Note: the PDK is modified. The flow below ran on ASAP7 with modified .lib files, in which the cells' delays, pin capacitances and power were randomly rescaled. The results are therefore not those of the original ASAP7. The other PDK files (.lef, .gds, wire RC) are unchanged.

File: src/rtl/reg_write_demux_pkg.sv
// reg_write_demux_pkg
// Shared definitions for the working-register write side:
//   - register-select codes for A/B/C/D
//   - write-FSM state encoding
//   - partner() : the other half of a 16-bit register pair
package reg_write_demux_pkg;

   localparam logic [1:0] REG_A = 2'b11;
   localparam logic [1:0] REG_B = 2'b10;
   localparam logic [1:0] REG_C = 2'b00;
   localparam logic [1:0] REG_D = 2'b01;

   typedef enum logic {
      IDLE = 1'b0,
      HI   = 1'b1
   } state_t;

   // Pairs are A<->B and C<->D, so the partner differs only in bit 0.
   function automatic logic [1:0] partner(input logic [1:0] sel);
      return sel ^ 2'b01;
   endfunction

endpackage

File: src/rtl/reg_write_demux_if.sv
// reg_write_demux_if
// Write-beat handshake between the result bus and the register write side.
//   wr_valid : beat offered
//   wr_ready : beat accepted when wr_valid && wr_ready at a rising edge
//   wr_sel   : destination register select
//   wr_data  : 8-bit write data
//   wr_pair  : on a first beat, start a two-beat pair write
// Modports: master drives the beat, slave (the demux) returns wr_ready.
interface reg_write_demux_if;

   logic       wr_valid;
   logic       wr_ready;
   logic [1:0] wr_sel;
   logic [7:0] wr_data;
   logic       wr_pair;

   modport master (
      output wr_valid,
      output wr_sel,
      output wr_data,
      output wr_pair,
      input  wr_ready
   );

   modport slave (
      input  wr_valid,
      input  wr_sel,
      input  wr_data,
      input  wr_pair,
      output wr_ready
   );

endinterface

File: src/rtl/reg_write_demux_reg_bank4.sv
// reg_bank4
// Four 8-bit working registers with a single write port and a 4:1 read mux.
//   clk, rst        : clock, synchronous active-high reset (clears to 8'h00)
//   we, wsel, wdata : write enable, destination select, write data
//   a_q..d_q        : registered contents of A/B/C/D
//   rd_sel, rd_q    : read select and selected register contents
module reg_bank4
   import reg_write_demux_pkg::*;
(
   input  logic       clk,
   input  logic       rst,
   input  logic       we,
   input  logic [1:0] wsel,
   input  logic [7:0] wdata,
   output logic [7:0] a_q,
   output logic [7:0] b_q,
   output logic [7:0] c_q,
   output logic [7:0] d_q,
   input  logic [1:0] rd_sel,
   output logic [7:0] rd_q
);

   always_ff @(posedge clk) begin
      if (rst) begin
         a_q <= '0;
         b_q <= '0;
         c_q <= '0;
         d_q <= '0;
      end else if (we) begin
         case (wsel)
            REG_A:   a_q <= wdata;
            REG_B:   b_q <= wdata;
            REG_C:   c_q <= wdata;
            default: d_q <= wdata;
         endcase
      end
   end

   always_comb begin
      case (rd_sel)
         REG_A:   rd_q = a_q;
         REG_B:   rd_q = b_q;
         REG_C:   rd_q = c_q;
         default: rd_q = d_q;
      endcase
   end

endmodule

File: src/rtl/reg_write_demux.sv
// reg_write_demux
// Write side of the 4x8-bit working-register set (A, B, C, D).
// Steers write beats into one register; a beat with wr_pair set starts a
// 16-bit pair write whose second beat goes to the partner register.  An
// unfinished pair is abandoned after PAIR_TIMEOUT idle cycles in HI (the
// first-beat write is kept).
// Ports:
//   clk, rst     : clock, synchronous active-high reset
//   wr           : write handshake (reg_write_demux_if.slave)
//   a_q..d_q     : registered register contents
//   rd_sel       : read select, rd_data : selected register
//   busy         : high while waiting for the second beat of a pair
//   pair_abort   : one-cycle pulse after a pair times out
// Build option: REG_WB_FWD_EN enables same-cycle forwarding of an accepted
// beat's data onto rd_data when its destination matches rd_sel.
module reg_write_demux
   import reg_write_demux_pkg::*;
#(
   parameter int unsigned PAIR_TIMEOUT = 15
) (
   input  logic              clk,
   input  logic              rst,
   reg_write_demux_if.slave  wr,
   output logic [7:0]        a_q,
   output logic [7:0]        b_q,
   output logic [7:0]        c_q,
   output logic [7:0]        d_q,
   input  logic [1:0]        rd_sel,
   output logic [7:0]        rd_data,
   output logic              busy,
   output logic              pair_abort
);

   state_t     state;
   logic [7:0] timer;
   logic [1:0] partner_sel;
   logic       accept;
   logic [1:0] dest;
   logic [7:0] rd_q;

   // Both states accept beats; only reset withholds ready.
   assign wr.wr_ready = ~rst;
   assign accept      = wr.wr_valid & wr.wr_ready;
   assign dest        = (state == HI) ? partner_sel : wr.wr_sel;

   reg_bank4 u_bank (
      .clk    (clk),
      .rst    (rst),
      .we     (accept),
      .wsel   (dest),
      .wdata  (wr.wr_data),
      .a_q    (a_q),
      .b_q    (b_q),
      .c_q    (c_q),
      .d_q    (d_q),
      .rd_sel (rd_sel),
      .rd_q   (rd_q)
   );

   always_ff @(posedge clk) begin
      if (rst) begin
         state       <= IDLE;
         timer       <= '0;
         partner_sel <= '0;
         busy        <= 1'b0;
         pair_abort  <= 1'b0;
      end else begin
         pair_abort <= 1'b0;
         case (state)
            IDLE: begin
               if (accept && wr.wr_pair) begin
                  partner_sel <= partner(wr.wr_sel);
                  timer       <= '0;
                  state       <= HI;
                  busy        <= 1'b1;
               end
            end
            HI: begin
               // A beat in the cycle the timer sits at the limit still wins.
               if (accept) begin
                  state <= IDLE;
                  busy  <= 1'b0;
               end else if (timer == 8'(PAIR_TIMEOUT)) begin
                  state      <= IDLE;
                  busy       <= 1'b0;
                  pair_abort <= 1'b1;
               end else if (timer != '1) begin
                  timer <= timer + 8'd1;
               end
            end
            default: begin
               state <= IDLE;
               busy  <= 1'b0;
            end
         endcase
      end
   end

`ifdef REG_WB_FWD_EN
   always_comb begin
      rd_data = rd_q;
      if (accept && (dest == rd_sel))
         rd_data = wr.wr_data;
   end
`else
   assign rd_data = rd_q;
`endif

endmodule

File: src/flat_wrapper.sv
// flat-port wrapper written by rule: the top's interface ports become plain ports
module reg_write_demux_flat import reg_write_demux_pkg::*;
#(
   parameter int unsigned PAIR_TIMEOUT = 15
)
  (clk, rst, a_q, b_q, c_q, d_q, rd_sel, rd_data, busy, pair_abort, wr_wr_valid, wr_wr_sel, wr_wr_data, wr_wr_pair, wr_wr_ready);
  reg_write_demux_if wr_i ();
  input  logic clk;
  input  logic rst;
  output logic [7:0] a_q;
  output logic [7:0] b_q;
  output logic [7:0] c_q;
  output logic [7:0] d_q;
  input  logic [1:0] rd_sel;
  output logic [7:0] rd_data;
  output logic busy;
  output logic pair_abort;
  input wire logic [$bits(wr_i.wr_valid)-1:0] wr_wr_valid;
  input wire logic [$bits(wr_i.wr_sel)-1:0] wr_wr_sel;
  input wire logic [$bits(wr_i.wr_data)-1:0] wr_wr_data;
  input wire logic [$bits(wr_i.wr_pair)-1:0] wr_wr_pair;
  output wire logic [$bits(wr_i.wr_ready)-1:0] wr_wr_ready;
  assign wr_i.wr_valid = wr_wr_valid;
  assign wr_i.wr_sel = wr_wr_sel;
  assign wr_i.wr_data = wr_wr_data;
  assign wr_i.wr_pair = wr_wr_pair;
  assign wr_wr_ready = wr_i.wr_ready;
  reg_write_demux #(.PAIR_TIMEOUT(PAIR_TIMEOUT)) u_core (.clk(clk), .rst(rst), .wr(wr_i), .a_q(a_q), .b_q(b_q), .c_q(c_q), .d_q(d_q), .rd_sel(rd_sel), .rd_data(rd_data), .busy(busy), .pair_abort(pair_abort));
endmodule
File: config.mk
export PLATFORM = asap7
export DESIGN_NAME = reg_write_demux_flat
export DESIGN_NICKNAME = d
export VERILOG_FILES = /design/src/rtl/reg_write_demux_pkg.sv /design/src/rtl/reg_write_demux_if.sv /design/src/rtl/reg_write_demux_reg_bank4.sv /design/src/rtl/reg_write_demux.sv /design/src/flat_wrapper.sv
export SDC_FILE = /design/constraint.sdc
export NUM_CORES = 1
export LEC_CHECK = 0
export BC_NLDM_LIB_FILES = /design/modified/asap7sc7p5t_AO_RVT_FF_nldm_211120.lib /design/modified/asap7sc7p5t_INVBUF_RVT_FF_nldm_220122.lib /design/modified/asap7sc7p5t_OA_RVT_FF_nldm_211120.lib /design/modified/asap7sc7p5t_SIMPLE_RVT_FF_nldm_211120.lib /design/modified/asap7sc7p5t_SEQ_RVT_FF_nldm_220123.lib
export BUFFER_PORTS_ARGS = -buffer_cell BUFx3_ASAP7_75t_R
export CORE_UTILIZATION = 55
export CORNER = BC
export DETAILED_ROUTE_END_ITERATION = 6
export PLACE_DENSITY = 0.81
export SYNTH_ARGS = -nofsm -noshare
export SYNTH_HDL_FRONTEND = slang
export SYNTH_SLANG_ARGS = --single-unit
File: constraint.sdc
# times in ps, capacitances in fF
create_clock -name clk -period 195 [get_ports clk]
set_clock_uncertainty 15 [all_clocks]
set_input_delay 19.5 -clock clk [delete_from_list [all_inputs] [get_ports clk]]
set_output_delay 19.5 -clock clk [all_outputs]
set_load 2 [all_outputs]
File: asap7_excerpts/config.mk
# From asap7/config.mk (excerpt)
# A value set with ?= is a default, which the design's own settings replace.
export DONT_USE_CELLS          = *x1p*_ASAP7* *xp*_ASAP7*
export DONT_USE_CELLS          += SDF* ICG*
export MIN_ROUTING_LAYER       ?= M2
export MIN_CLK_ROUTING_LAYER   ?= M4
export MAX_ROUTING_LAYER       ?= M7
File: asap7_excerpts/tech.lef
# From asap7/lef/asap7_tech_1x_201209.lef (excerpt)
LAYER M2
  TYPE ROUTING ;
  DIRECTION HORIZONTAL ;
  WIDTH 0.018 ;
  PITCH 0.045 0.036 ;
END M2
LAYER M3
  TYPE ROUTING ;
  DIRECTION VERTICAL ;
  PITCH 0.036 ;
  WIDTH 0.018 ;
END M3
LAYER M4
  TYPE ROUTING ;
  DIRECTION HORIZONTAL ;
  PITCH 0.048 ;
  WIDTH 0.024 ;
END M4
LAYER M5
  TYPE ROUTING ;
  DIRECTION VERTICAL ;
  PITCH 0.048 ;
  WIDTH 0.024 ;
END M5
LAYER M6
  TYPE ROUTING ;
  DIRECTION HORIZONTAL ;
  PITCH 0.064 ;
  WIDTH 0.032 ;
END M6
LAYER M7
  TYPE ROUTING ;
  DIRECTION VERTICAL ;
  PITCH 0.064 ;
  WIDTH 0.032 ;
  TYPE ROUTING ;
  DIRECTION VERTICAL ;
END M7
# From asap7/lef/asap7sc7p5t_28_R_1x_220121a.lef (excerpt)
SITE asap7sc7p5t
  CLASS CORE ;
  SIZE 0.054 BY 0.270 ;
END asap7sc7p5t
File: asap7_excerpts/setRC.tcl
# From asap7/setRC.tcl (excerpt)
# kohm/um and fF/um, for estimates until the routed wires are extracted.
set_layer_rc -layer M2 -resistance 4.62311E-02 -capacitance 1.84542E-01
set_layer_rc -layer M3 -resistance 3.63251E-02 -capacitance 1.53955E-01
set_layer_rc -layer M4 -resistance 2.03083E-02 -capacitance 1.89434E-01
set_layer_rc -layer M5 -resistance 1.93005E-02 -capacitance 1.71593E-01
set_layer_rc -layer M6 -resistance 1.18619E-02 -capacitance 1.76146E-01
set_layer_rc -layer M7 -resistance 1.25311E-02 -capacitance 1.47030E-01
set_wire_rc -signal -resistance 3.23151E-02 -capacitance 1.73323E-01
set_wire_rc -clock -resistance 5.13971E-02 -capacitance 1.44549E-01
File: asap7_excerpts/modified/cells.lib
/* modified .lib: these are not the original PDK's values */
/* Excerpt of the modified library that the flow read. Cells: for some kinds of gate, the type with
   the most total area after synthesis of run 1. Some cells of the worst setup path after layout of
   run 1 are included. Delay tables are given for some arcs of that path, cut to the rows and
   columns near its slews and loads. Of an arc's conditions, only those that set its delay on the
   path are kept. The other tables are samples, cut to their first index points. Units and nominal
   conditions, the same in each file, are given once. Other cells, attributes and tables are
   omitted. */
/* /design/modified/asap7sc7p5t_AO_RVT_FF_nldm_211120.lib (modified) */
library (asap7sc7p5t_AO_RVT_FF_nldm_211120) {
  delay_model : table_lookup;
  capacitive_load_unit (1,ff);
  leakage_power_unit : "1pW";
  time_unit : "1ps";
  voltage_unit : "1V";
  input_threshold_pct_fall : 50;
  input_threshold_pct_rise : 50;
  nom_voltage : 0.77;
  output_threshold_pct_fall : 50;
  output_threshold_pct_rise : 50;
  slew_lower_threshold_pct_fall : 10;
  slew_lower_threshold_pct_rise : 10;
  slew_upper_threshold_pct_fall : 90;
  slew_upper_threshold_pct_rise : 90;
  lu_table_template (delay_template_7x7_x1) {
    variable_1 : input_net_transition;
    variable_2 : total_output_net_capacitance;
  }
  cell (AO21x1_ASAP7_75t_R) {
    area : 0.08748;
    leakage_power () {
      value : 72.1733;
    }
    pin (Y) {
      direction : output;
      function : "(A1 * A2) + (B)";
      max_capacitance : 46.08;
    }
    pin (A1) {
      direction : input;
      capacitance : 0.75641;
      rise_capacitance : 0.75641;
      fall_capacitance : 0.746148;
    }
    pin (A2) {
      direction : input;
      capacitance : 0.773691;
      rise_capacitance : 0.773691;
      fall_capacitance : 0.773481;
    }
    pin (B) {
      direction : input;
      capacitance : 0.774045;
      rise_capacitance : 0.764718;
      fall_capacitance : 0.774045;
    }
  }
  cell (AO33x2_ASAP7_75t_R) {
    area : 0.1458;
    pin (Y) {
      direction : output;
      function : "(A1 * A2 * A3) + (B1 * B2 * B3)";
      max_capacitance : 92.16;
      timing () {
        related_pin : "A3";
        timing_sense : positive_unate;
        timing_type : combinational;
        when : "(A1 * A2 * B1 * !B2 * !B3)";
        cell_rise (delay_template_7x7_x1) {
          index_1 ("20, 40");
          index_2 ("1.44, 2.88");
          values ( \
            "21.2922, 23.918", \
            "23.1474, 25.8211" \
          );
        }
      }
    }
    pin (A1) {
      direction : input;
      capacitance : 0.665939;
      rise_capacitance : 0.65997;
      fall_capacitance : 0.665939;
    }
    pin (A2) {
      direction : input;
      capacitance : 0.587393;
      rise_capacitance : 0.587393;
      fall_capacitance : 0.584114;
    }
    pin (A3) {
      direction : input;
      capacitance : 0.628162;
      rise_capacitance : 0.628162;
      fall_capacitance : 0.623951;
    }
    pin (B1) {
      direction : input;
      capacitance : 0.70682;
      rise_capacitance : 0.706321;
      fall_capacitance : 0.70682;
    }
    pin (B2) {
      direction : input;
      capacitance : 0.635732;
      rise_capacitance : 0.635732;
      fall_capacitance : 0.627375;
    }
    pin (B3) {
      direction : input;
      capacitance : 0.661818;
      rise_capacitance : 0.661818;
      fall_capacitance : 0.652427;
    }
  }
}
/* /design/modified/asap7sc7p5t_INVBUF_RVT_FF_nldm_220122.lib (modified) */
library (asap7sc7p5t_INVBUF_RVT_FF_nldm_211120) {
  lu_table_template (delay_template_7x7_x1) {
    variable_1 : input_net_transition;
    variable_2 : total_output_net_capacitance;
  }
  cell (BUFx3_ASAP7_75t_R) {
    area : 0.08748;
    leakage_power () {
      value : 174.823;
    }
    pin (Y) {
      direction : output;
      function : "A";
      max_capacitance : 92.16;
      timing () {
        related_pin : "A";
        timing_sense : positive_unate;
        timing_type : combinational;
        cell_rise (delay_template_7x7_x1) {
          index_1 ("5, 10");
          index_2 ("1.44, 2.88");
          values ( \
            "8.81532, 10.0857", \
            "9.97713, 11.231" \
          );
        }
      }
    }
    pin (A) {
      direction : input;
      capacitance : 0.686578;
      rise_capacitance : 0.686432;
      fall_capacitance : 0.686578;
    }
  }
  cell (INVx1_ASAP7_75t_R) {
    area : 0.04374;
    leakage_power () {
      value : 46.9673;
    }
    pin (Y) {
      direction : output;
      function : "!A";
      max_capacitance : 46.08;
      timing () {
        related_pin : "A";
        timing_sense : negative_unate;
        timing_type : combinational;
        cell_rise (delay_template_7x7_x1) {
          index_1 ("5, 10, 20");
          index_2 ("0.72, 1.44, 2.88");
          values ( \
            "3.34624, 4.6186, 7.11009", \
            "4.2985, 5.70207, 8.18233", \
            "5.64612, 7.51049, 10.4483" \
          );
        }
      }
    }
    pin (A) {
      direction : input;
      capacitance : 0.977714;
      rise_capacitance : 0.97766;
      fall_capacitance : 0.977714;
    }
  }
}
/* /design/modified/asap7sc7p5t_OA_RVT_FF_nldm_211120.lib (modified) */
library (asap7sc7p5t_OA_RVT_FF_nldm_211120) {
  lu_table_template (delay_template_7x7_x1) {
    variable_1 : input_net_transition;
    variable_2 : total_output_net_capacitance;
  }
  power_lut_template (power_template_7x7_x1) {
    variable_1 : input_transition_time;
    variable_2 : total_output_net_capacitance;
  }
  cell (OA211x2_ASAP7_75t_R) {
    area : 0.11664;
    leakage_power () {
      value : 121.956;
    }
    pin (Y) {
      direction : output;
      function : "(A1 * B * C) + (A2 * B * C)";
      max_capacitance : 92.16;
      internal_power () {
        related_pin : "C";
        when : "(!A1 * A2 * B)";
        rise_power (power_template_7x7_x1) {
          index_1 ("5, 10");
          index_2 ("1.44, 2.88");
          values ( \
            "0.35555, 0.364845", \
            "0.352253, 0.361233" \
          );
        }
      }
    }
    pin (A1) {
      direction : input;
      capacitance : 0.535754;
      rise_capacitance : 0.531273;
      fall_capacitance : 0.535754;
    }
    pin (A2) {
      direction : input;
      capacitance : 0.564715;
      rise_capacitance : 0.564366;
      fall_capacitance : 0.564715;
    }
    pin (B) {
      direction : input;
      capacitance : 0.432647;
      rise_capacitance : 0.432647;
      fall_capacitance : 0.425988;
    }
    pin (C) {
      direction : input;
      capacitance : 0.442788;
      rise_capacitance : 0.442788;
      fall_capacitance : 0.434751;
    }
  }
  cell (OAI21x1_ASAP7_75t_R) {
    area : 0.11664;
    pin (Y) {
      direction : output;
      function : "(!A1 * !A2) + (!B)";
      max_capacitance : 46.08;
      timing () {
        related_pin : "B";
        timing_sense : negative_unate;
        timing_type : combinational;
        when : "(!A1 * A2)";
        cell_fall (delay_template_7x7_x1) {
          index_1 ("20, 40, 80");
          index_2 ("2.88, 5.76, 11.52");
          values ( \
            "11.2727, 15.6785, 24.1625", \
            "14.3243, 19.8462, 28.7329", \
            "18.2116, 25.347, 36.8954" \
          );
        }
      }
    }
    pin (A1) {
      direction : input;
      capacitance : 1.22682;
      rise_capacitance : 1.22682;
      fall_capacitance : 1.21267;
    }
    pin (A2) {
      direction : input;
      capacitance : 1.06813;
      rise_capacitance : 1.06683;
      fall_capacitance : 1.06813;
    }
    pin (B) {
      direction : input;
      capacitance : 1.3651;
      rise_capacitance : 1.36449;
      fall_capacitance : 1.3651;
    }
  }
}
/* /design/modified/asap7sc7p5t_SIMPLE_RVT_FF_nldm_211120.lib (modified) */
library (asap7sc7p5t_SIMPLE_RVT_FF_nldm_250407) {
  lu_table_template (delay_template_7x7) {
    variable_1 : input_net_transition;
    variable_2 : total_output_net_capacitance;
  }
  power_lut_template (power_template_7x7) {
    variable_1 : input_transition_time;
    variable_2 : total_output_net_capacitance;
  }
  cell (AND3x1_ASAP7_75t_R) {
    area : 0.08748;
    cell_leakage_power : 93.4993;
    leakage_power () {
      value : 93.4993;
    }
    pin (Y) {
      direction : output;
      function : "(A * B * C)";
      max_capacitance : 46.08;
      timing () {
        related_pin : "A";
        timing_sense : positive_unate;
        timing_type : combinational;
        cell_rise (delay_template_7x7) {
          index_1 ("5, 10");
          index_2 ("0.72, 1.44, 2.88");
          values ( \
            "10.9034, 12.6755, 15.7014", \
            "11.7726, 13.5349, 16.5561" \
          );
        }
      }
    }
    pin (A) {
      direction : input;
      capacitance : 0.685988;
      rise_capacitance : 0.685043;
      fall_capacitance : 0.685988;
    }
    pin (B) {
      direction : input;
      capacitance : 0.643069;
      rise_capacitance : 0.643069;
      fall_capacitance : 0.63134;
    }
    pin (C) {
      direction : input;
      capacitance : 0.677688;
      rise_capacitance : 0.677688;
      fall_capacitance : 0.665152;
    }
  }
  cell (NAND2x1_ASAP7_75t_R) {
    area : 0.08748;
    cell_leakage_power : 100.771;
    leakage_power () {
      value : 100.771;
    }
    pin (Y) {
      direction : output;
      function : "(!A) + (!B)";
      max_capacitance : 46.08;
      timing () {
        related_pin : "A";
        timing_sense : negative_unate;
        timing_type : combinational;
        cell_rise (delay_template_7x7) {
          index_1 ("10, 20, 40");
          index_2 ("1.44, 2.88, 5.76");
          values ( \
            "10.0392, 13.4876, 20.2407", \
            "12.928, 16.5123, 23.2777", \
            "17.2239, 21.8941, 29.4712" \
          );
        }
      }
      internal_power () {
        related_pin : "B";
        rise_power (power_template_7x7) {
          index_1 ("5, 10, 20");
          index_2 ("0.72, 1.44");
          values ( \
            "0.375538, 0.410585", \
            "0.342513, 0.37292", \
            "0.330838, 0.349028" \
          );
        }
      }
    }
    pin (A) {
      direction : input;
      capacitance : 1.46741;
      rise_capacitance : 1.46741;
      fall_capacitance : 1.42162;
    }
    pin (B) {
      direction : input;
      capacitance : 1.46955;
      rise_capacitance : 1.46736;
      fall_capacitance : 1.46955;
    }
  }
  cell (NOR2x1_ASAP7_75t_R) {
    area : 0.08748;
    cell_leakage_power : 68.8093;
    leakage_power () {
      value : 68.8093;
    }
    pin (Y) {
      direction : output;
      function : "(!A * !B)";
      max_capacitance : 46.08;
      timing () {
        related_pin : "A";
        timing_sense : negative_unate;
        timing_type : combinational;
        cell_rise (delay_template_7x7) {
          index_1 ("5, 10");
          index_2 ("0.72, 1.44");
          values ( \
            "5.01103, 6.40619", \
            "5.91112, 7.35081" \
          );
        }
      }
    }
    pin (A) {
      direction : input;
      capacitance : 1.47074;
      rise_capacitance : 1.42121;
      fall_capacitance : 1.47074;
    }
    pin (B) {
      direction : input;
      capacitance : 1.49066;
      rise_capacitance : 1.49066;
      fall_capacitance : 1.48801;
    }
  }
  cell (OR3x1_ASAP7_75t_R) {
    area : 0.08748;
    cell_leakage_power : 112.122;
    leakage_power () {
      value : 112.122;
    }
    pin (Y) {
      direction : output;
      function : "(A) + (B) + (C)";
      max_capacitance : 46.08;
      timing () {
        related_pin : "C";
        timing_sense : positive_unate;
        timing_type : combinational;
        cell_rise (delay_template_7x7) {
          index_1 ("10, 20, 40");
          index_2 ("5.76, 11.52, 23.04");
          values ( \
            "22.9775, 36.2996, 62.8533", \
            "25.0904, 38.4121, 64.9693", \
            "27.8111, 41.1712, 67.731" \
          );
        }
      }
    }
    pin (A) {
      direction : input;
      capacitance : 0.915173;
      rise_capacitance : 0.915173;
      fall_capacitance : 0.913454;
    }
    pin (B) {
      direction : input;
      capacitance : 0.858462;
      rise_capacitance : 0.842044;
      fall_capacitance : 0.858462;
    }
    pin (C) {
      direction : input;
      capacitance : 0.904775;
      rise_capacitance : 0.886428;
      fall_capacitance : 0.904775;
    }
  }
  cell (XNOR2x2_ASAP7_75t_R) {
    area : 0.16038;
    cell_leakage_power : 143.559;
    leakage_power () {
      value : 143.559;
    }
    pin (Y) {
      direction : output;
      function : "(A * B) + (!A * !B)";
      max_capacitance : 92.16;
      timing () {
        related_pin : "A";
        timing_sense : non_unate;
        timing_type : combinational;
        cell_rise (delay_template_7x7) {
          index_1 ("5, 10");
          index_2 ("1.44, 2.88");
          values ( \
            "17.8324, 19.7823", \
            "18.826, 20.7806" \
          );
        }
      }
    }
    pin (A) {
      direction : input;
      capacitance : 1.32033;
      rise_capacitance : 1.31251;
      fall_capacitance : 1.32033;
    }
    pin (B) {
      direction : input;
      capacitance : 1.23749;
      rise_capacitance : 1.23749;
      fall_capacitance : 1.12022;
    }
  }
}
/* /design/modified/asap7sc7p5t_SEQ_RVT_FF_nldm_220123.lib (modified) */
library (asap7sc7p5t_SEQ_RVT_FF_nldm_220123) {
  lu_table_template (delay_template_7x7) {
    variable_1 : input_net_transition;
    variable_2 : total_output_net_capacitance;
  }
  power_lut_template (passive_power_template_7x1) {
    variable_1 : input_transition_time;
  }
  cell (DFFHQNx1_ASAP7_75t_R) {
    area : 0.2916;
    leakage_power () {
      value : 165.768;
    }
    pin (QN) {
      direction : output;
      function : "IQN";
      max_capacitance : 46.08;
      timing () {
        related_pin : "CLK";
        timing_sense : non_unate;
        timing_type : rising_edge;
        cell_fall (delay_template_7x7) {
          index_1 ("10, 20, 40");
          index_2 ("2.88, 5.76, 11.52, 23.04");
          values ( \
            "33.1831, 40.0046, 51.372, 72.3728", \
            "35.2698, 42.0934, 53.4842, 74.4625", \
            "38.2881, 45.1116, 56.4944, 77.4828" \
          );
        }
      }
    }
    pin (CLK) {
      direction : input;
      capacitance : 0.751694;
      rise_capacitance : 0.745127;
      fall_capacitance : 0.751694;
      internal_power () {
        when : "(!D * !QN)";
        fall_power (passive_power_template_7x1) {
          index_1 ("5, 10");
          values ( \
            "0.868626, 0.861615" \
          );
        }
      }
    }
    pin (D) {
      direction : input;
      capacitance : 0.894744;
      rise_capacitance : 0.894744;
      fall_capacitance : 0.891729;
    }
    ff (IQN,IQNN) {
      clocked_on : "CLK";
      next_state : "!D";
    }
  }
}
# results with the modified .lib
== Word level (Yosys, flattened, before mapping) ==
Index checks and enable logic that the tools add are counted.
Widths: inputs -> output; s select.
Cells by class
  equality and inequality tests: 11
  bitwise gates (word level): 5
  add/subtract/negate cells: 1
  reductions and logical operators: 12
  mux-type cells: 16
Operator list (count)
  $mux 8: 4
  $pmux 8 s3: 1
  $pmux 8 s2: 1
  $reduce_and 2->1: 6
  $add 8x1->8 const B: 1
  $eq 2x2->1 const B: 4
  $eq 8x4->1 const B: 1
  $ne 8x8->1 const B: 1
  $mux 1: 7
  $ne 2x2->1 const B: 3
  $reduce_or 3->1: 2
  $logic_not 2->1: 2
  $not 1->1: 4
  $pmux 1 s2: 2
  $reduce_and 4->1: 1
  $ne 3x3->1 const B: 1
  $mux 2: 1
  $ne 2x1->1 const B: 1
  $and 1x1->1: 1
  $logic_and 1x1->1: 1
Word-level totals
  output and inout bits: 43
  bits in registers: 45
  logic and storage cells: 54
  bits of input ports: 16

== Logic depth before layout (Yosys ltp) ==
Gate-level depths: netlist of run 1.
  word-level depth: 5
  mapped depth: 8
  mapped depth without buffers: 5

== Cells and area by module ==
A second synthesis of run 1 with hierarchy kept.
Unflattened totals
  cells, all modules: 290
  area, all modules: 35.896 um^2
By module, submodules not included
  reg_bank4: times used 1, cells each 201, area each 24.888 um^2
  reg_write_demux: times used 1, cells each 89, area each 11.008 um^2

== Worst setup path after synthesis of run 1 ==
OpenSTA, ideal clock, no wires.
  kind: register to register
  from: register u_core.timer[2]
  to: register u_core.timer[1]
  arrival: 135.8 ps
  setup slack: 32.5 ps
  clock period less this slack: 162.5 ps
  cell stages (with the launch flop): 6
  cells stage by stage: DFFHQNx1 BUFx6f OR3x2 OR5x1 NAND2x1 AO33x2
On the way
  longest elaborated chain between the ends: 3
Ends and longest elaborated chain
  from (decl): RTL line reg_write_demux.sv:35  | logic [7:0] timer;
  from (signal assigned): RTL line reg_write_demux.sv:88  | timer <= timer + 8'd1;
  $eq 8x4->1 / $ne 8x8->1 (equally long branches): RTL line reg_write_demux.sv:83, reg_write_demux.sv:87
  $ne 2x2->1 (no line)
  $reduce_and 4->1 (no line) *
Every way passes the cells marked *; elsewhere a longest branch is shown, timed or not.
A chain may end at the register's enable or synchronous reset.

== Worst setup path in the final report of run 1 ==
  from: register u_core.state
  to: register u_core.timer[1]
On the way
  longest elaborated chain between the ends: 3
Ends and longest elaborated chain
  from (decl): RTL line reg_write_demux.sv:34  | state_t state;
  from (signal assigned): RTL line reg_write_demux.sv:62  | state <= IDLE;
  from (signal assigned): RTL line reg_write_demux.sv:74  | state <= HI;
  from (signal assigned): RTL line reg_write_demux.sv:81  | state <= IDLE;
  $not 1->1 (no line)
  $ne 2x1->1 (no line)
  $reduce_and 4->1 (no line)
Parallel ways exist; a longest one is shown, timed or not.

== The excerpt's cells in the synthesized netlist of run 1 ==
Cells by type
  DFFHQNx1: count 45, total area 13.122 um^2
  OA211x2: count 45, total area 5.249 um^2
  NAND2x1: count 47, total area 4.112 um^2
  INVx1: count 49, total area 2.143 um^2
  AO21x1: count 23, total area 2.012 um^2
  NOR2x1: count 15, total area 1.312 um^2
  OR3x1: count 10, total area 0.875 um^2
  BUFx3: count 9, total area 0.787 um^2
  XNOR2x2: count 2, total area 0.321 um^2
  AO33x2: count 2, total area 0.292 um^2
  AND3x1: count 3, total area 0.262 um^2
  OAI21x1: count 2, total area 0.233 um^2
  other types (17): count 34, total area 3.616 um^2
  all cells: count 286, total area 34.336 um^2

== Cell delays on the worst setup path of the routed design of run 1 ==
Extracted parasitics: loads include the wires, and delays are computed at the effective capacitance, not at the whole load.
Launch
  kind: register to register
  clock arrival at the launching flip-flop: 33.3 ps
Arc by arc
  DFFHQNx1: arc CLK->QN, transitions rise->fall, input wire delay 0.0 ps, input transition 29.6 ps, load 7.99 fF, cell delay 47.7 ps, arrival at the output 81.0 ps
  NAND2x1: arc A->Y, transitions fall->rise, input wire delay 0.2 ps, input transition 39.2 ps, load 2.63 fF, cell delay 20.8 ps, arrival at the output 102.0 ps
  OR3x1: arc C->Y, transitions rise->rise, input wire delay 0.2 ps, input transition 23.9 ps, load 6.81 fF, cell delay 27.9 ps, arrival at the output 130.1 ps
  OAI21x1: arc B->Y, transitions rise->fall, input wire delay 0.2 ps, input transition 38.9 ps, load 3.53 fF, cell delay 15.3 ps, arrival at the output 145.7 ps
  NAND2x1: arc A->Y, transitions fall->rise, input wire delay 0.2 ps, input transition 19.9 ps, load 4.49 fF, cell delay 20.1 ps, arrival at the output 166.0 ps
  AO33x2: arc A3->Y, transitions rise->rise, input wire delay 0.4 ps, input transition 29.5 ps, load 0.96 fF, cell delay 21.3 ps, arrival at the output 187.7 ps
End of the path
  arrival: 187.8 ps
  data required time: 206.9 ps
  setup slack: 19.1 ps

# results with the modified .lib
==> impl_metrics.py, run 1 <==
metrics = {
    "floorplanning": {
        "chipWidth_um": 9.90,
        "ioPinCount": 59,
        "die_area_sq_um": 98.0,
        "fp-row-count": 28,
        "floorplan.initialDensity": 0.580,
        "core_area_sq_um": 59.2,
        "floorplan.die.height_um": 9.90,
    },
    "yosys": {
        "synth.largest_area_cell": "DFFHQNx1_ASAP7_75t_R",
        "syn_area_per_cell_sq_um": 0.120,
        "number_of_instances_in_the_synthesized_netlist": 286,
        "synth_area_leaders": "DFFHQNx1_ASAP7_75t_R (38%), OA211x2_ASAP7_75t_R (15%), NAND2x1_ASAP7_75t_R (12%)",
        "postSynthNetCount": 302,
        "synth.cell_area_sq_um": 34.3,
        "synthFlopType": "DFFHQNx1_ASAP7_75t_R",
        "postSynth.asyncResetShare": 0,
        "ys_types": 29,
        "synth_top_area_share": 0.382,
        "yosys_warnings": 1,
        "yosysSeqAreaShare": 0.382,
        "synth.ff_latch_count": 45,
    },
    "route": {
        "drt_iter0_drc": 81,
        "dr_total_vias": 2710,
        "remaining_drc_errors": 0,
        "post_drt_via_cell_ratio": 6.44,
        "routed.top_layer": "M5",
        "antenna_violating_nets_post_route": 0,
        "totalWireLength_um": 665,
        "route.m3.wl_um": 328,
        "drt-m2-wl_um": 240,
        "detailedRoute.firstPassIterationCount": 4,
        "routed_m4_length_um": 70,
        "route.detailed.wl_per_inst_um": 1.58,
    },
    "place": {
        "port_buffers": 58,
        "hpwl_um": 459,
        "gp_congestion": 0.531,
        "place_inst": 386,
    },
    "worst_setup_path": {
        "largest_incremental_delay_on_the_critical_path_ps": 48,
        "worstSetupEndpointType": "register",
        "cpMostUsedCell": "NAND2x1_ASAP7_75t_R",
        "timing.reg2reg.setup_slack_ps": 19,
        "crit_required_ps": 207,
        "worst-endpoint-arrival_ps": 188,
        "start_kind": "register",
        "critPathMaxFanout": 8,
        "path_class": "register to register",
        "crit_path_cell_trace": "NAND2x1 > OR3x1 > OAI21x1 > NAND2x1 > AO33x2",
        "slowest_stage": "DFFHQNx1_ASAP7_75t_R",
    },
    "power": {
        "p_per_area_mw_per_mm2": 20400,
        "ir_worst_vdd_v": 0.00584,
        "p_leak_nw": 35.2,
    },
    "sta": {
        "finalHoldViolations": 0,
        "report.final.slew_viol_count": 0,
        "setup-tns-final_ps": 0,
        "worst_slew_pin_slew_ps": 79.3,
        "unrepaired_setup_endpoints_after_global_routing": "no",
        "final.min_clock_period_ps": 176,
        "setup_viol": 0,
        "fmax_mhz": 5690,
        "post-route-period-util": 0.902,
        "maxSlewHeadroom": 0.752,
    },
    "global_routing": {
        "grt_overflow": 0,
        "grt_pass1_vias": 2519,
        "globalRouteTotalUtil": 0.0837,
        "grt_pass1_wl_um": 1090,
        "grt_start_max_net_pins": 47,
    },
    "layout": {
        "sequential_cell_area_sq_um": 13.1,
        "final_layout_size_suffix_gt1_frac": 0.444,
        "antenna-diode-count": 0,
        "syn_to_layout_area_delta_pct": 24.6,
        "layoutNonFillerInstCount": 421,
        "finalNetCount": 380,
        "fillerInstances": 348,
        "multiInputGateArea_sq_um": 16.8,
        "layout.cells.most_common_list": "BUFx3_ASAP7_75t_R (67), INVx1_ASAP7_75t_R (49), NAND2x1_ASAP7_75t_R (47), OA211x2_ASAP7_75t_R (45), DFFHQNx1_ASAP7_75t_R (45)",
        "commonest_non_fill_non_tap_cell_in_the_layout": "BUFx3_ASAP7_75t_R",
    },
    "clock_network": {
        "clock_sinks": 45,
        "postCtsSetupBuffers": 0,
        "insertion_delay_ps": 34,
        "h-tree-depth": 2,
        "clockRootBuffer": "BUFx2_ASAP7_75t_R",
        "cts_tree": "done",
        "ctsLongestPathBuffers": 2,
        "clk_pin_slew_worst_paths_ps": 30,
        "cts_inserted_buffers": 5,
    },
    "outcome": {
        "run_status": "complete, no violations",
    },
    "job": {
        "maxCapViolCount": 0,
    },
    "min_path": {
        "worstHoldPathType": "primary input to register",
    },
}
metrics by stage:
stage	instance area, sq um	utilization	power, mW	setup slack, ps	hold WS, ps
2_1_floorplan	34.3	-	0.563	32.5	7.06
3_3_place_gp	39.7	0.670	0.597	22.6	18.6
3_5_place_dp	39.7	0.670	0.598	20.7	18.4
4_1_cts	42.8	0.723	0.871	20.0	2.26
5_1_grt	42.8	0.723	0.888	13.6	0.494
6_report	42.8	0.723	0.871	19.1	1.13
routing by layer:
| metal | global-route usage | vias up |
|---|---|---|
| M7 | 0 | - |
| M3 | 0.178 | 163 |
| M4 | 0.0269 | 33 |
| M6 | 0 | 0 |
| M1 | - | 1105 |
| M2 | 0.173 | 1409 |
| M5 | 0.0280 | 0 |
sequential cells by signal (all words and copies together), names as in the netlist:
| signal | count |
|---|---|
| u_core.timer | 8 |
| u_core.u_bank.a_q | 8 |
| u_core.u_bank.b_q | 8 |
| u_core.u_bank.c_q | 8 |
| u_core.u_bank.d_q | 8 |
| u_core.partner_sel | 2 |
| u_core.busy | 1 |
| u_core.pair_abort | 1 |
| u_core.state | 1 |
worst paths after layout:
check                from               to  cells after the start
max          u_core.state  u_core.timer[1]                      5
max reg2reg  u_core.state  u_core.timer[1]                      5
min                   rst     u_core.state                      4
min reg2reg   u_core.busy      u_core.busy                      2
worst max-delay path, delay by kind of cell, from the launching register on:
family | cells | cell delay (ps)
AND/OR/NAND/NOR | 3 | 69
AO/OA/AOI/OAI | 2 | 37
flip-flops | 1 | 48
power breakdown:
group | switching (mW) | internal (mW) | total, mW
Sequential | 0.0151 | 0.432 | 0.447
Combinational | 0.0700 | 0.0760 | 0.146
Clock | 0.153 | 0.126 | 0.279
Total | 0.238 | 0.633 | 0.871
Yosys cell counts, types with 2 or more instances:
cell type	number
NAND2x1_ASAP7_75t_R	47
AO21x1_ASAP7_75t_R	23
OAI21x1_ASAP7_75t_R	2
AND2x2_ASAP7_75t_R	2
AND3x1_ASAP7_75t_R	3
OR3x2_ASAP7_75t_R	2
BUFx6f_ASAP7_75t_R	4
AO33x2_ASAP7_75t_R	2
BUFx3_ASAP7_75t_R	9
AND4x1_ASAP7_75t_R	2
OR3x1_ASAP7_75t_R	10
OA211x2_ASAP7_75t_R	45
NOR2x1_ASAP7_75t_R	15
OA21x2_ASAP7_75t_R	2
INVx1_ASAP7_75t_R	49
XNOR2x2_ASAP7_75t_R	2
BUFx2_ASAP7_75t_R	9
DFFHQNx1_ASAP7_75t_R	45
AO32x1_ASAP7_75t_R	3
cells by family (layout without fill, tap and decap cells):
logic type | after synthesis | count (layout) | synth area share
AO/OA/AOI/OAI | 79 | 79 | 0.252
buffers and inverters | 73 | 152 | 0.127
flip-flops | 45 | 45 | 0.382
XOR/XNOR | 3 | 3 | 0.0140
AND/OR/NAND/NOR | 86 | 86 | 0.224
timing repair:
action | CTS | global route
endpoints found under the hold margin | 43 | 0
gates resized for setup | 0 | 0
hold buffers | 27 | 0
layout make-up:
class | count | area share
Multi-Input combinational cell | 168 | 0.394
Sequential cell | 45 | 0.307
Clock buffer | 8 | 0.0262
Inverter | 50 | 0.0521
Timing Repair Buffer | 94 | 0.183
Tap cell | 56 | 0.0382
Note: power is estimated with default switching activity, not from simulation.
==> run 2: changes to the inputs <==
--- a/config.mk
+++ b/config.mk
@@ -10,7 +10,7 @@
 export CORE_UTILIZATION = 55
 export CORNER = BC
 export DETAILED_ROUTE_END_ITERATION = 6
-export PLACE_DENSITY = 0.81
+export PLACE_DENSITY = 0.92
 export SYNTH_ARGS = -nofsm -noshare
 export SYNTH_HDL_FRONTEND = slang
 export SYNTH_SLANG_ARGS = --single-unit
# results with the modified .lib
==> run 2 against run 1 <==
Effect of this change:
- clock power down 24%
- combinational power about the same
- via count up 0.44%
- critical path type unchanged
- first-iteration DRC count down 27%
- flip-flop and latch count unchanged
==> impl_metrics.py, run 2 (synthesis results as in run 1) <==
metrics = {
    "power": {
        "ir_worst_vdd_v": 0.00423,
        "share_comb_of_total_power": 0.182,
        "design_power_total_mw": 0.805,
        "p_leak_nw": 34.6,
        "switching_power_mw": 0.227,
        "p_per_area_mw_per_mm2": 19000,
        "power.share.sequential": 0.555,
        "swShare": 0.281,
        "power.share.clock": 0.263,
        "cellInternalPower_mw": 0.578,
    },
    "route": {
        "dr_total_vias": 2722,
        "post_drt_via_cell_ratio": 6.47,
        "route.detailed.wl_per_inst_um": 1.60,
        "drt_iter0_drc": 59,
        "antenna_violating_nets_post_route": 0,
        "remaining_drc_errors": 0,
        "totalWireLength_um": 674,
        "detailedRoute.firstPassIterationCount": 4,
    },
    "worst_setup_path": {
        "crit_required_ps": 207,
        "critPathMaxFanout": 8,
        "path_class": "register to register",
        "timing.reg2reg.setup_slack_ps": 18,
        "worstSetupEndpointType": "register",
        "worst-endpoint-arrival_ps": 189,
        "start_kind": "register",
        "r2r_cells": 5,
    },
    "floorplanning": {
        "fp-row-count": 28,
        "floorplan.die.height_um": 9.90,
        "ioPinCount": 59,
        "core_area_sq_um": 59.2,
        "floorplan.initialDensity": 0.580,
        "die_area_sq_um": 98.0,
        "chipWidth_um": 9.90,
    },
    "clock_network": {
        "clockRootBuffer": "BUFx2_ASAP7_75t_R",
        "h-tree-depth": 2,
        "ctsLongestPathBuffers": 2,
        "insertion_delay_ps": 33,
        "cts_tree": "done",
        "clk_pin_slew_worst_paths_ps": 28,
        "clock_sinks": 45,
        "postCtsSetupBuffers": 0,
        "cts_inserted_buffers": 5,
    },
    "layout": {
        "commonest_non_fill_non_tap_cell_in_the_layout": "BUFx3_ASAP7_75t_R",
        "syn_to_layout_area_delta_pct": 23.4,
        "layout.cells.most_common_list": "BUFx3_ASAP7_75t_R (67), INVx1_ASAP7_75t_R (49), NAND2x1_ASAP7_75t_R (47), OA211x2_ASAP7_75t_R (45), DFFHQNx1_ASAP7_75t_R (45)",
        "final_layout_size_suffix_gt1_frac": 0.444,
        "fillerInstances": 311,
        "antenna-diode-count": 0,
        "finalNetCount": 380,
    },
    "sta": {
        "report.final.slew_viol_count": 0,
        "final.min_clock_period_ps": 177,
        "setup_viol": 0,
        "maxSlewHeadroom": 0.777,
        "unrepaired_setup_endpoints_after_global_routing": "no",
        "finalHoldViolations": 0,
        "setup-tns-final_ps": 0,
        "worst_slew_pin_slew_ps": 71.3,
        "fmax_mhz": 5650,
        "post-route-period-util": 0.908,
    },
    "global_routing": {
        "grt_overflow": 0,
        "grt_pass1_vias": 2525,
        "globalRouteTotalUtil": 0.0847,
        "grt_start_max_net_pins": 47,
        "grt_pass1_wl_um": 1100,
    },
    "place": {
        "port_buffers": 58,
        "hpwl_um": 465,
        "gp_congestion": 0.536,
    },
    "job": {
        "maxCapViolCount": 0,
    },
    "outcome": {
        "run_status": "complete, no violations",
    },
    "min_path": {
        "worstHoldPathType": "primary input to register",
        "worst_hold_path.num_cells": 4,
    },
}
run 2: changes by cell type in the layout (fill, tap and decap cells not counted):
cell                 before  now
BUFx16f_ASAP7_75t_R       2    0
BUFx5_ASAP7_75t_R         1    3
run 2: power by group through the flow:
stage                     logic, mW  registers (mW)  clock network (mW)
after floorplan               0.101           0.462                   0
after CTS                     0.146           0.447               0.212
final                         0.147           0.447               0.212
after global placement        0.134           0.463                   0
after detailed placement      0.135           0.463                   0
after global routing          0.152           0.448               0.221
run 2: what timing repair did:
| action | in CTS | in global routing |
|---|---|---|
| resized for setup | 0 | 0 |
| hold buffers | 27 | 0 |
| endpoints found under the hold margin | 43 | 0 |
run 2: worst max-delay path, stage by stage, from the launching register on:
cell	delay, ps
DFFHQNx1_ASAP7_75t_R	48
NAND2x1_ASAP7_75t_R	20
OR3x1_ASAP7_75t_R	28
OAI21x1_ASAP7_75t_R	16
NAND2x1_ASAP7_75t_R	21
AO33x2_ASAP7_75t_R	22
run 2: path summary, 6_finish.rpt:
| kind | start | endpoint |
|---|---|---|
| hold reg to reg | u_core.busy | u_core.busy |
| setup / recovery | u_core.state | u_core.timer[3] |
| setup reg to reg | u_core.state | u_core.timer[3] |
| hold / removal | rst | u_core.state |
run 2: area by class of cell:
cell class,count,area (sq um),area share
repair buffers,94,7.83,0.185
flip-flops and latches,45,13.1,0.310
well taps,56,1.63,0.0385
clock buffers,8,0.714,0.0169
inverters,50,2.23,0.0526
multi-input cells,168,16.8,0.397
run 2: layer usage:
layer | track usage | wire [um]
M2 | 0.184 | 251
M3 | 0.176 | 327
M4 | 0.0260 | 73
M5 | 0.0258 | 22
M6 | 0 | 0
M7 | 0 | 0
run 2: per-stage QoR:
stage	worst slack, ps	area, sq um	util	cells	hold WS [ps]
2_1_floorplan	32.5	34.3	-	286	7.06
3_3_place_gp	23.3	39.7	0.670	386	18.6
3_5_place_dp	20.1	39.7	0.670	386	18.2
4_1_cts	20.6	42.4	0.716	421	2.39
5_1_grt	14.4	42.4	0.716	421	2.43
6_report	17.9	42.4	0.716	421	3.34
